<file path="src/rtl/cpsr_unit_pkg.sv">
// cpsr_unit_pkg: shared CPSR bit indices, processor mode encodings and small
// helpers for mode legality, SPSR banking and MSR byte-lane merging. The same
// bit indices are used by the condition-check logic.
package cpsr_unit_pkg;

    localparam int CPSR_N    = 31;
    localparam int CPSR_Z    = 30;
    localparam int CPSR_C    = 29;
    localparam int CPSR_V    = 28;
    localparam int CPSR_I    = 7;
    localparam int CPSR_F    = 6;
    localparam int CPSR_T    = 5;
    localparam int CPSR_M_HI = 4;
    localparam int CPSR_M_LO = 0;

    localparam logic [31:0] RESET_CPSR_DEFAULT = 32'h0000_00D3;

    typedef enum logic [4:0] {
        MODE_USR = 5'b10000,
        MODE_FIQ = 5'b10001,
        MODE_IRQ = 5'b10010,
        MODE_SVC = 5'b10011,
        MODE_ABT = 5'b10111,
        MODE_UND = 5'b11011,
        MODE_SYS = 5'b11111
    } mode_e;

    // True for the seven architecturally defined modes.
    function automatic logic mode_legal(input logic [4:0] mode);
        case (mode)
            MODE_USR, MODE_FIQ, MODE_IRQ, MODE_SVC,
            MODE_ABT, MODE_UND, MODE_SYS: return 1'b1;
            default:                      return 1'b0;
        endcase
    endfunction

    // True for the modes that own a banked SPSR (USR/SYS share none).
    function automatic logic mode_banked(input logic [4:0] mode);
        case (mode)
            MODE_FIQ, MODE_IRQ, MODE_SVC, MODE_ABT, MODE_UND: return 1'b1;
            default:                                          return 1'b0;
        endcase
    endfunction

    // Physical slot of a banked SPSR; non-banked modes map to slot 0 and
    // must be filtered with mode_banked() by the caller.
    function automatic logic [2:0] bank_idx(input logic [4:0] mode);
        case (mode)
            MODE_FIQ: return 3'd0;
            MODE_IRQ: return 3'd1;
            MODE_SVC: return 3'd2;
            MODE_ABT: return 3'd3;
            MODE_UND: return 3'd4;
            default:  return 3'd0;
        endcase
    endfunction

    // Replace each enabled byte lane {f,s,x,c} of old_v with new_v.
    function automatic logic [31:0] lane_merge(input logic [31:0] old_v,
                                               input logic [31:0] new_v,
                                               input logic [3:0]  fields);
        logic [31:0] res_v;
        res_v = old_v;
        for (int i = 0; i < 4; i++) begin
            if (fields[i]) begin
                res_v[i*8 +: 8] = new_v[i*8 +: 8];
            end else begin
                res_v[i*8 +: 8] = old_v[i*8 +: 8];
            end
        end
        return res_v;
    endfunction

endpackage

</file>
<file path="src/rtl/cpsr_unit_spsr_bank.sv">
// cpsr_unit_spsr_bank: five banked SPSRs (FIQ, IRQ, SVC, ABT, UND).
//   clk, reset   : clock and synchronous active-high reset (clears all SPSRs)
//   we/wmode/wdata : single write port; writes to non-banked modes are dropped
//   rd_mode      : mode selecting the read port
//   rd_data      : SPSR of rd_mode, 0 for USR/SYS or illegal modes
//   legal        : rd_mode is one of the seven defined modes
module cpsr_unit_spsr_bank
    import cpsr_unit_pkg::*;
(
    input  logic        clk,
    input  logic        reset,
    input  logic        we,
    input  logic [4:0]  wmode,
    input  logic [31:0] wdata,
    input  logic [4:0]  rd_mode,
    output logic [31:0] rd_data,
    output logic        legal
);

    logic [31:0] bank_r [5];
    logic [31:0] rd_data_s;

    // Banked SPSR storage with a single write port.
    always_ff @(posedge clk) begin
        if (reset) begin
            for (int i = 0; i < 5; i++) begin
                bank_r[i] <= 32'd0;
            end
        end else if (we && mode_banked(wmode)) begin
            bank_r[bank_idx(wmode)] <= wdata;
        end
    end

    // Read mux; modes without an SPSR read as zero.
    always_comb begin
        rd_data_s = 32'd0;
        if (mode_banked(rd_mode)) begin
            rd_data_s = bank_r[bank_idx(rd_mode)];
        end else begin
            rd_data_s = 32'd0;
        end
    end

    assign rd_data = rd_data_s;
    assign legal   = mode_legal(rd_mode);

endmodule

</file>
<file path="src/rtl/cpsr_unit.sv">
// cpsr_unit: CPSR plus banked SPSRs with prioritised update
// (exception entry > exception return > MSR CPSR > MSR SPSR > ALU flags).
//   clk, reset     : clock, synchronous active-high reset
//   inst_valid     : gates every instruction-originated update
//   flag_we/alu_nzcv/nzcv_mask : per-flag ALU update
//   msr_we/msr_spsr/msr_fields/msr_data : MSR write to CPSR or current SPSR
//   exc_req/exc_mode/exc_fiq   : exception entry (not gated by inst_valid)
//   exc_ret        : return, CPSR <= SPSR of current mode
//   cpsr           : registered CPSR
//   cpsr_next      : value cpsr takes at the next edge (same-cycle bypass)
//   spsr           : SPSR of the current registered mode, 0 in USR/SYS
//   exc_err        : registered one-cycle pulse on illegal entry/return
module cpsr_unit
    import cpsr_unit_pkg::*;
#(
    parameter logic [31:0] RESET_CPSR = 32'h0000_00D3
)(
    input  logic        clk,
    input  logic        reset,
    input  logic        inst_valid,
    input  logic        flag_we,
    input  logic [3:0]  alu_nzcv,
    input  logic [3:0]  nzcv_mask,
    input  logic        msr_we,
    input  logic        msr_spsr,
    input  logic [3:0]  msr_fields,
    input  logic [31:0] msr_data,
    input  logic        exc_req,
    input  logic [4:0]  exc_mode,
    input  logic        exc_fiq,
    input  logic        exc_ret,
    output logic [31:0] cpsr,
    output logic [31:0] cpsr_next,
    output logic [31:0] spsr,
    output logic        exc_err
);

    logic [31:0] cpsr_r;
    logic        err_r;
    logic [31:0] cpsr_next_s;
    logic        err_s;
    logic        bank_we_s;
    logic [4:0]  bank_wmode_s;
    logic [31:0] bank_wdata_s;
    logic [31:0] bank_rdata_s;
    logic        bank_legal_s;
    logic [4:0]  cur_mode_s;
    logic [3:0]  cpsr_fields_s;

    assign cur_mode_s = cpsr_r[CPSR_M_HI:CPSR_M_LO];

    // USR may only touch the flag byte; a c-lane write carrying an illegal
    // mode is dropped as a whole so the CPSR can never hold a bad mode.
    always_comb begin
        cpsr_fields_s = msr_fields;
        if (cur_mode_s == MODE_USR) begin
            cpsr_fields_s = msr_fields & 4'b1000;
        end else if (!mode_legal(msr_data[4:0])) begin
            cpsr_fields_s = msr_fields & 4'b1110;
        end else begin
            cpsr_fields_s = msr_fields;
        end
    end

    // Next-state selection: exactly one action per cycle, highest priority wins.
    always_comb begin
        cpsr_next_s  = cpsr_r;
        err_s        = 1'b0;
        bank_we_s    = 1'b0;
        bank_wmode_s = exc_mode;
        bank_wdata_s = cpsr_r;
        if (reset) begin
            cpsr_next_s = RESET_CPSR;
        end else if (exc_req) begin
            if (mode_banked(exc_mode)) begin
                bank_we_s    = 1'b1;
                bank_wmode_s = exc_mode;
                bank_wdata_s = cpsr_r;
                cpsr_next_s[CPSR_M_HI:CPSR_M_LO] = exc_mode;
                cpsr_next_s[CPSR_I] = 1'b1;
                cpsr_next_s[CPSR_F] = cpsr_r[CPSR_F] | exc_fiq;
                cpsr_next_s[CPSR_T] = 1'b0;
            end else begin
                err_s = 1'b1;
            end
        end else if (exc_ret && inst_valid) begin
            if (bank_legal_s && mode_banked(cur_mode_s)) begin
                cpsr_next_s = bank_rdata_s;
            end else begin
                err_s = 1'b1;
            end
        end else if (msr_we && inst_valid && !msr_spsr) begin
            cpsr_next_s = lane_merge(cpsr_r, msr_data, cpsr_fields_s);
        end else if (msr_we && inst_valid && msr_spsr) begin
            if (mode_banked(cur_mode_s)) begin
                bank_we_s    = 1'b1;
                bank_wmode_s = cur_mode_s;
                bank_wdata_s = lane_merge(bank_rdata_s, msr_data, msr_fields);
            end else begin
                bank_we_s = 1'b0;
            end
        end else if (flag_we && inst_valid) begin
            for (int i = 0; i < 4; i++) begin
                if (nzcv_mask[i]) begin
                    cpsr_next_s[CPSR_V + i] = alu_nzcv[i];
                end else begin
                    cpsr_next_s[CPSR_V + i] = cpsr_r[CPSR_V + i];
                end
            end
        end else begin
            cpsr_next_s = cpsr_r;
        end
    end

    // CPSR and error-pulse registers.
    always_ff @(posedge clk) begin
        if (reset) begin
            cpsr_r <= RESET_CPSR;
            err_r  <= 1'b0;
        end else begin
            cpsr_r <= cpsr_next_s;
            err_r  <= err_s;
        end
    end

    cpsr_unit_spsr_bank u_spsr_bank (
        .clk     (clk),
        .reset   (reset),
        .we      (bank_we_s),
        .wmode   (bank_wmode_s),
        .wdata   (bank_wdata_s),
        .rd_mode (cur_mode_s),
        .rd_data (bank_rdata_s),
        .legal   (bank_legal_s)
    );

    assign cpsr      = cpsr_r;
    assign cpsr_next = cpsr_next_s;
    assign spsr      = bank_rdata_s;
    assign exc_err   = err_r;

endmodule

</file>
<file path="config.mk">
export PLATFORM = asap7
export DESIGN_NAME = cpsr_unit
export DESIGN_NICKNAME = d
export VERILOG_FILES = /design/src/rtl/cpsr_unit_pkg.sv /design/src/rtl/cpsr_unit_spsr_bank.sv /design/src/rtl/cpsr_unit.sv
export SDC_FILE = /design/constraint.sdc
export NUM_CORES = 1
export LEC_CHECK = 0
export ABC_AREA = 1
export BUFFER_PORTS_ARGS = -buffer_cell BUFx2_ASAP7_75t_R
export CORE_MARGIN = 1.2
export CORE_UTILIZATION = 35
export CORNER = BC
export DETAILED_ROUTE_END_ITERATION = 6
export SETUP_SLACK_MARGIN = 40.0
export SLEW_MARGIN = 15
export SYNTH_ARGS = -nofsm -noshare
export SYNTH_HDL_FRONTEND = slang
export SYNTH_HIERARCHICAL = 1
export SYNTH_MINIMUM_KEEP_SIZE = 0
export SYNTH_SLANG_ARGS = --single-unit
</file>
<file path="constraint.sdc">
# times in ps, capacitances in fF
create_clock -name clk -period 370 [get_ports clk]
set_input_delay 0 -clock clk [delete_from_list [all_inputs] [get_ports clk]]
set_output_delay 0 -clock clk [all_outputs]
set_load 1 [all_outputs]
</file>
==> flow_summary.json, run 1 <==
{
  "status": "finished, final reports clean",
  "maxCapViolations": 0,
  "syn-cell-area_um2": 200,
  "synth_warnings": 35,
  "crit_fanout": 32,
  "final_net_count": 1992,
  "cts-root-buf": "BUFx8",
  "multi_input_comb_area_um2": 127,
  "drtPass1Iterations": 6,
  "drive_gt1_share_pct": 35.5,
  "maxSlewHeadroom_pct": 27.2,
  "tns_ps": 0,
  "via_per_inst": 7.59,
  "period_minus_slack_ps": 345,
  "synthCells": 1620,
  "ios": 155,
  "wl_per_cell_um": 2.70,
  "final_antenna_net_count": 0,
  "wl_mm": 5.72,
  "end_kind": "flip-flop",
  "area_growth_pct": 23.7,
  "fp.dieH_um": 26.3,
  "htree_levels": 4,
  "switching_share_pct": 35.0,
  "grt.busiest_layer": "M2",
  "seqPwrFrac_pct": 31.5,
  "regArea_um2": 56.3,
  "grt_pass1_vias": 14263,
  "max_freq_mhz": 2900,
  "hpwl_mm": 3.78,
  "ys_seq_elements": 193,
  "required_ps": 428,
  "rows": 87,
  "finalCritPeriodShare_pct": 93.3,
  "ys_seq_area_share_pct": 28.2,
  "rsz0062_at_grt": "yes",
  "use_m2_pct": 22.4,
  "powerDensity_nw_per_um2": 10400,
  "cpMaxStageDelayCell": "DFFHQNx2",
  "p_comb_share_pct": 34.3,
  "syn_area_per_cell_um2": 0.123,
  "syn-num-nets": 1678,
  "gp_congestion": 0.569,
  "grt_usage_pct": 9.40,
  "die_w_um": 26.3,
  "crit_chain": "BUFx3, NAND2x2, INVx2, NOR2x2, NAND2x2, NAND2x2, NAND2x2, BUFx6f, NAND2x2, NAND2x2, NOR2x1, NAND2x1, NAND2x1, NOR2x2, BUFx10, NAND3x1, OAI21x1",
  "power_leakage_nw": 163,
  "clk_path_buf_depth": 2,
  "n_fill_cell": 2711,
  "cts_sinks": 193,
  "slew_viol_final": 0,
  "intPower_mw": 1.68,
  "skew_ps": 12.9,
  "initial_utilization_pct": 35.7,
  "hp-class": "in -> reg",
  "yosysUniqueCellTypes": 37,
  "grt_remaining_overflow": 0,
  "final_core_util_pct": 44.1,
  "initialDrtViolationCount": 214,
  "via_count": 16087,
  "m4_usage_pct": 2.79,
  "port-buffer-count": 154,
  "cts_tree": "built",
  "slowest_delay_ps": 50,
  "grt_pass1_wl_mm": 8.19,
  "drc": 0,
  "cp-start-kind": "flip-flop",
  "worst_slew_pin_slew_ps": 233,
  "hold_viol_final": 0,
  "grt_max_degree": 46,
  "core_region_area_um2": 559,
  "numCtsBuffers": 17,
  "p_switching_uw": 902,
  "crit_path_frequent_cell": "NAND2x2",
  "irDropWorstVdd_v": 0.00454,
  "setup_violations": 0,
  "gr-usage-m3_pct": 18.7,
  "worstPathArrival_ps": 403,
  "clk_latency_ps": 68,
  "clkPwrFrac_pct": 34.3,
  "path_clk_slew_ps": 11,
  "crit_type": "reg -> reg",
  "dieArea_um2": 691,
  "n_antenna_cell": 0
}
[registers in the layout, summed over array words and instances (netlist names)]
name and cells:
cpsr 32, u_spsr_bank/bank_r 160, exc_err 1
[power groups by stage]
stage               Combinational, mW  Clock [mW]  Sequential [mW]
floorplan                       0.566           0            0.836
global placement                0.712           0            0.837
detailed placement              0.714           0            0.837
CTS                             0.806       0.886            0.812
global route                    0.917       0.911            0.811
finish                          0.884       0.883            0.811
[Yosys cell counts]
master / instances / area (µm²)
AO22x1: 32 / 4.20
AOI22x1: 1 / 0.146
BUFx6f: 10 / 1.46
AND4x1: 2 / 0.204
OAI21x1: 289 / 33.7
BUFx2: 122 / 8.89
INVx1: 182 / 7.96
BUFx5: 2 / 0.233
NOR2x1: 113 / 9.89
AND2x4: 2 / 0.292
OAI22x1: 1 / 0.146
BUFx4f: 4 / 0.467
INVx4: 2 / 0.175
BUFx4: 2 / 0.204
AOI211x1: 3 / 0.525
AND3x2: 1 / 0.102
INVx2: 4 / 0.233
AOI21x1: 118 / 13.8
DFFHQNx1: 193 / 56.3
AND2x2: 70 / 6.12
OA22x2: 1 / 0.146
MAJx2: 1 / 0.131
NAND2x2: 11 / 1.60
NOR2x2: 9 / 1.31
NAND3x1: 154 / 24.7
OR3x1: 3 / 0.262
INVx8: 1 / 0.146
OA21x2: 45 / 4.59
OR5x1: 2 / 0.233
INVx5: 1 / 0.102
AO21x1: 135 / 11.8
BUFx3: 13 / 1.14
NOR3x1: 1 / 0.160
AND3x1: 36 / 3.15
NAND2x1: 51 / 4.46
BUFx12f: 2 / 0.525
OR4x1: 1 / 0.102
[area by class of cell]
type	instances	area share, %
well taps	174	2.06
multi-input cells	1083	51.6
repair inverters	1	0.0591
clock inverters	10	0.691
repair buffers	448	16.7
flip-flops and latches	193	22.8
clock buffers	21	2.55
inverters	190	3.55
[cell families (layout without fill, tap and decap cells)]
kind of cell	after synthesis	count (layout)	share of synthesized area [%]
AO/OA/AOI/OAI	625	625	34.6
flip-flops	193	193	28.2
adder cells (fa/ha/maj)	1	1	0.0658
buffers and inverters	345	670	10.8
AND/OR/NAND/NOR	456	457	26.4
[metal layers]
metal  share of wire (%)  routed length, µm
M2                    39               2240
M7                     0                  0
M3                    49               2810
M4                   9.9                564
M6                     0                  0
M5                   2.0                115
[metrics by stage]
step	setup WS [ps]	hold WS, ps	power, mW	instance area [µm²]	cells
after floorplan	40.1	11.6	1.40	201	1620
after global placement	32.1	27.2	1.55	210	1849
after detailed placement	24.7	27.4	1.55	210	1849
after CTS	39.8	0.109	2.50	231	2032
after global routing	20.0	1.66	2.64	247	2120
final	24.9	2.64	2.58	247	2120
[critical path: cells and delay by family, from the launching register on]
| kind | cells | cell delay, ps |
|---|---|---|
| flops | 1 | 50 |
| compound gates | 1 | 12 |
| simple gates | 12 | 173 |
| buf+inv | 4 | 69 |
[worst paths after layout]
kind / from / to / slack, ps / depth (start not counted)
setup / recovery: cpsr[0] / u_spsr_bank/bank_r[0][4] / 25 / 17
hold / removal: exc_req / cpsr[2] / 3 / 6
setup reg to reg: cpsr[0] / u_spsr_bank/bank_r[0][4] / 25 / 17
hold reg to reg: u_spsr_bank/bank_r[1][30] / u_spsr_bank/bank_r[1][30] / 35 / 1
[layout by cell type (no fill, tap or decap), types with 4 or more instances in the layout]
master    instances
NAND2x2          16
AO21x2            6
NAND3x1         125
BUFx10            6
BUFx6f           33
NAND3x2          29
INVx2            10
AND2x2           64
DFFHQNx2          4
BUFx12f          11
NOR2x1          104
INVx1           174
INVx3             5
AO22x1           32
BUFx3           129
DFFHQNx1        189
AND2x4            7
AO21x1          129
OA21x2           45
BUFx4f            8
BUFx16f          18
BUFx2           255
AOI21x1         118
OAI21x1         289
NOR2x2           18
NAND2x1          47
AND3x1           34
[repair_timing]
action                     CTS  global route
setup endpoints to repair   79           131
cloned                       5            13
resized for setup           36           113
setup buffers               40            74
hold buffers               107             1
pin swaps                   14            69
hold endpoints to repair    50             1
Power figures use the tool's default switching activity.
==> run 2: changes to the inputs <==
- CELL_PAD_IN_SITES_DETAIL_PLACEMENT: default -> 1
- CELL_PAD_IN_SITES_GLOBAL_PLACEMENT: default -> 1
- PLACE_DENSITY_LB_ADDON: default -> 0.1
==> run 2 against run 1 <==
- first-iteration DRC count down 24%
- power up 3.0%
- via count down 2.4%
- worst hold slack better by 2.9 ps
- wire length up 9.2%
- global-route usage up 1.3 points
- critical path depth up 2
- core utilization down 0.55 points
- critical path type unchanged
- critical endpoint is now u_spsr_bank/bank_r[0][17]
==> flow_summary.json, run 2 (synthesis gave the netlist of run 1 again) <==
{
  "hold_viol_final": 0,
  "crit_type": "reg -> reg",
  "die_w_um": 26.3,
  "clkPwrFrac_pct": 35.6,
  "tns_ps": 0,
  "final_antenna_net_count": 0,
  "finalHoldWorstSlack_ps": 5.55,
  "drtPass1Iterations": 3,
  "switching_share_pct": 33.9,
  "skew_ps": 12.9,
  "port-buffer-count": 154,
  "grt_pass1_wl_mm": 8.98,
  "layout_common_cells": "289 x OAI21x1, 263 x BUFx2, 189 x DFFHQNx1, 174 x INVx1, 129 x AO21x1",
  "maxCapViolations": 0,
  "grt_max_degree": 42,
  "design_area_um2": 244,
  "n_fill_cell": 3571,
  "layout_commonest_cell": "OAI21x1",
  "ff2ff_setup_slack_ps": 35,
  "end_kind": "flip-flop",
  "max_freq_mhz": 2990,
  "worst_slew_pin_slew_ps": 205,
  "fp.dieH_um": 26.3,
  "core_region_area_um2": 559,
  "via_count": 15694,
  "seqPwrFrac_pct": 30.6,
  "drive_gt1_share_pct": 34.6,
  "cp-start-kind": "flip-flop",
  "initial_utilization_pct": 35.7,
  "grt_pass1_vias": 14918,
  "area_growth_pct": 22.2,
  "wl_per_cell_um": 2.99,
  "wl_mm": 6.25,
  "clk_path_buf_depth": 2,
  "cts_tree": "built",
  "p_comb_share_pct": 33.9,
  "ios": 155,
  "powerDensity_nw_per_um2": 10900,
  "drc": 0,
  "place_area_um2": 210,
  "irDropWorstVdd_v": 0.00415,
  "period_minus_slack_ps": 335,
  "required_ps": 425,
  "status": "finished, final reports clean",
  "cts_sinks": 193,
  "intPower_mw": 1.75,
  "grt_usage_pct": 10.7,
  "hpwl_mm": 4.17,
  "maxSlewHeadroom_pct": 35.8,
  "slew_viol_final": 0,
  "grt_remaining_overflow": 0,
  "worstPathArrival_ps": 390,
  "regMostFlops": "u_spsr_bank/bank_r",
  "hp-class": "in -> reg",
  "setup_violations": 0,
  "final_net_count": 1961,
  "clk_latency_ps": 69,
  "initialDrtViolationCount": 163,
  "largest_register_ffs": 160,
  "power_leakage_nw": 160,
  "p_switching_uw": 900,
  "numCtsBuffers": 17,
  "dieArea_um2": 691,
  "path_clk_slew_ps": 13,
  "finalCritPeriodShare_pct": 90.5,
  "htree_levels": 4,
  "via_per_inst": 7.51,
  "cts-root-buf": "BUFx8",
  "rows": 87,
  "n_antenna_cell": 0,
  "crit_fanout": 19,
  "rsz0062_at_grt": "yes",
  "gp_congestion": 0.564
}
## run 2: cell count changes in the layout (fill, tap and decap cells not counted), sizes merged
cell | before | now
INV | 198 | 195
BUF | 469 | 444
CKINVDC | 3 | 1
## run 2: metrics by stage
| step | total power [mW] | utilization [%] | setup slack, ps | std cells |
|---|---|---|---|---|
| 6_report | 2.65 | 43.6 | 35.1 | 2090 |
| 5_1_grt | 2.73 | 43.6 | 28.2 | 2090 |
| 4_1_cts | 2.60 | 41.8 | 36.6 | 2046 |
| 3_5_place_dp | 1.56 | 37.5 | 27.0 | 1846 |
| 3_3_place_gp | 1.56 | 37.5 | 29.2 | 1846 |
| 2_1_floorplan | 1.40 | - | 40.1 | 1620 |
## run 2: cell type report
cell class | instances | area, µm² | share of cell area (%)
multi-input cells | 1083 | 127 | 52.2
flip-flops and latches | 193 | 56.3 | 23.1
repair buffers | 418 | 38.2 | 15.7
inverters | 190 | 8.76 | 3.59
clock buffers | 26 | 7.33 | 3.01
well taps | 174 | 5.07 | 2.08
clock inverters | 6 | 0.831 | 0.341
## run 2: power by group through the flow
stage	Sequential [mW]	Combinational, mW	Clock (mW)
6_report	0.811	0.899	0.944
5_1_grt	0.811	0.937	0.981
4_1_cts	0.812	0.830	0.954
3_5_place_dp	0.837	0.727	0
3_3_place_gp	0.837	0.725	0
2_1_floorplan	0.836	0.566	0
## run 2: path summary, 6_finish.rpt
path,from,end,cells past startpoint
max reg2reg,cpsr[4],u_spsr_bank/bank_r[0][17],19
max,cpsr[4],u_spsr_bank/bank_r[0][17],19
min reg2reg,u_spsr_bank/bank_r[1][21],u_spsr_bank/bank_r[1][21],1
min,msr_data[31],u_spsr_bank/bank_r[3][31],6
## run 2: repair_timing
item,CTS,global route
endpoints found under the hold margin,35,0
hold buffers,117,0
cloned,6,9
setup endpoints to repair,116,139
pin swaps,29,73
gates resized for setup,57,104
setup buffers,45,35
## run 2: critical path, stage by stage, from the launching register on
cell and delay [ps]:
DFFHQNx2 46, INVx4 9, BUFx3 17, NAND2x2 9
NOR2x2 10, NAND2x2 12, NAND2x2 12, NAND2x2 17
NOR2x1 10, AO21x2 24, INVx2 9, NOR2x1 10
INVx1 10, NOR2x1 13, NOR2x1 11, AOI21x1 15
BUFx3 19, BUFx24 19, NAND3x2 25, OAI21x1 10
## run 2: per-layer routing
metal / share of wire (%) / wire [µm] / vias to the layer above / track usage (%)
M6: 0 / 0 / 0 / 0
M5: 2.4 / 153 / 0 / 2.33
M7: 0 / 0 / - / 0
M4: 5.1 / 316 / 134 / 2.35
M3: 53 / 3290 / 593 / 23.7
M1: - / - / 5938 / -
M2: 40 / 2500 / 9029 / 22.8
==> run 3: changes to the inputs <==
- GPL_TIMING_DRIVEN: default -> 0
==> run 3 against run 2 <==
- die area unchanged
- design area rose by 8.6%
- first-iteration DRC count is 34% higher
- clock skew shrank 4.3 ps
- global-route usage about the same
- largest power group is now combinational logic
- critical path depth unchanged
- highest routed layer unchanged
==> flow_summary.json, run 3 (synthesis gave the netlist of run 1 again) <==
{
  "power_leakage_nw": 182,
  "maxSlewHeadroom_pct": 81.9,
  "crit_path_frequent_cell": "BUFx6f",
  "rsz0062_at_grt": "yes",
  "place_area_um2": 217,
  "status": "finished, final reports clean",
  "cp-start-kind": "flip-flop",
  "slew_viol_final": 0,
  "cpMaxStageDelayCell": "DFFHQNx2",
  "setup_violations": 0,
  "cts_tree": "built",
  "regArea_um2": 56.3,
  "powerDensity_nw_per_um2": 10700,
  "grt_max_degree": 19,
  "clk_latency_ps": 67,
  "dieArea_um2": 691,
  "final_antenna_net_count": 0,
  "initial_utilization_pct": 35.7,
  "hpwl_mm": 4.74,
  "port-buffer-count": 151,
  "maxCapViolations": 0,
  "die_w_um": 26.3,
  "drc": 0,
  "grt_remaining_overflow": 0,
  "largest_register_ffs": 160,
  "irDropWorstVdd_v": 0.00500,
  "layout_commonest_cell": "BUFx2",
  "via_per_inst": 7.33,
  "initialDrtViolationCount": 218,
  "via_count": 16643,
  "layout_common_cells": "318 x BUFx2, 289 x OAI21x1, 189 x DFFHQNx1, 176 x INVx1, 156 x BUFx3",
  "final_net_count": 2140,
  "fp.dieH_um": 26.3,
  "grt_usage_pct": 10.7,
  "cts_sinks": 193,
  "finalHoldWorstSlack_ps": 4.18,
  "drtPass1Iterations": 3,
  "design_area_um2": 265,
  "hold_viol_final": 0,
  "n_fill_cell": 3747,
  "required_ps": 430,
  "gp_congestion": 0.577,
  "end_kind": "flip-flop",
  "worst_slew_pin_slew_ps": 57.8,
  "multi_input_comb_area_um2": 127,
  "crit_chain": "BUFx6f, BUFx6f, OAI21x1, NAND2x2, NAND2x2, NAND2x2, BUFx3, NOR2x1, AO21x2, BUFx6f, NAND3x2, NOR2x1, NOR2x1, AOI21x1, BUFx6f, BUFx12f, BUFx12f, NAND3x1, OAI21x1",
  "hp-class": "in -> reg",
  "grt_pass1_wl_mm": 9.00,
  "skew_ps": 8.61,
  "path_clk_slew_ps": 13,
  "drive_gt1_share_pct": 40.2,
  "crit_fanout": 7,
  "ios": 155,
  "wl_per_cell_um": 2.83,
  "regMostFlops": "u_spsr_bank/bank_r",
  "clk_path_buf_depth": 2,
  "n_antenna_cell": 0,
  "p_total_mw": 2.84,
  "numCtsBuffers": 17,
  "finalCritPeriodShare_pct": 92.6,
  "slowest_delay_ps": 46,
  "rows": 87,
  "worstPathArrival_ps": 403,
  "crit_type": "reg -> reg",
  "htree_levels": 4,
  "max_freq_mhz": 2920,
  "area_growth_pct": 32.7,
  "core_region_area_um2": 559,
  "cts-root-buf": "BUFx8",
  "period_minus_slack_ps": 343,
  "grt_pass1_vias": 15232,
  "wl_mm": 6.41
}
run 3: timing repair:
| action | in CTS | in global routing |
|---|---|---|
| hold buffers | 117 | 0 |
| setup endpoints to repair | 226 | 169 |
| setup buffers | 56 | 88 |
| resized for setup | 131 | 200 |
| gates cloned | 14 | 17 |
| hold endpoints to repair | 82 | 0 |
| pin swaps | 22 | 128 |
run 3: layout make-up:
| type | count | area share [%] |
|---|---|---|
| clock buffer | 24 | 2.84 |
| buffer | 155 | 7.07 |
| inverter | 190 | 3.32 |
| sequential | 193 | 21.3 |
| multi-input combinational | 1082 | 47.8 |
| tap | 174 | 1.92 |
| clock inverter | 8 | 0.771 |
| timing repair buffer | 443 | 15.0 |
run 3: worst paths after layout:
kind	from	endpoint	slack [ps]	depth (start not counted)
worst min register to register	u_spsr_bank/bank_r[1][6]	u_spsr_bank/bank_r[1][6]	35	1
worst max-delay path	cpsr[0]	u_spsr_bank/bank_r[1][27]	27	19
worst max register to register	cpsr[0]	u_spsr_bank/bank_r[1][27]	27	19
worst min-delay path	msr_data[27]	cpsr[27]	4	7
run 3: critical path: cells and delay by family, from the launching register on:
family | cells | cell delay, ps
DFF | 1 | 46
and+or+nand+nor | 8 | 111
buffers and inverters | 7 | 113
AOI/OAI and AO/OA | 4 | 54
run 3: where the power goes:
| group | switching [mW] | internal (mW) |
|---|---|---|
| clock network | 0.390 | 0.611 |
| logic | 0.566 | 0.462 |
| registers | 0.00808 | 0.803 |
| total | 0.965 | 1.88 |
run 3: layer usage:
layer	global-route usage [%]	vias to the layer above	routed length, µm
M1	-	6303	-
M2	24.9	9561	2750
M4	1.93	137	325
M6	0	0	0
M7	0	-	0
M5	2.64	0	151
M3	22.2	642	3190
run 3: stage by stage:
step / instances / worst slack (ps) / util, % / TNS [ps]
finish: 2269 / 27.4 / 47.3 / 0
global route: 2269 / 15.8 / 47.3 / 0
detailed placement: 1945 / -8.00 / 38.7 / -345
CTS: 2164 / 31.5 / 43.9 / 0
floorplan: 1620 / 40.1 / - / 0
global placement: 1945 / -7.18 / 38.7 / -182
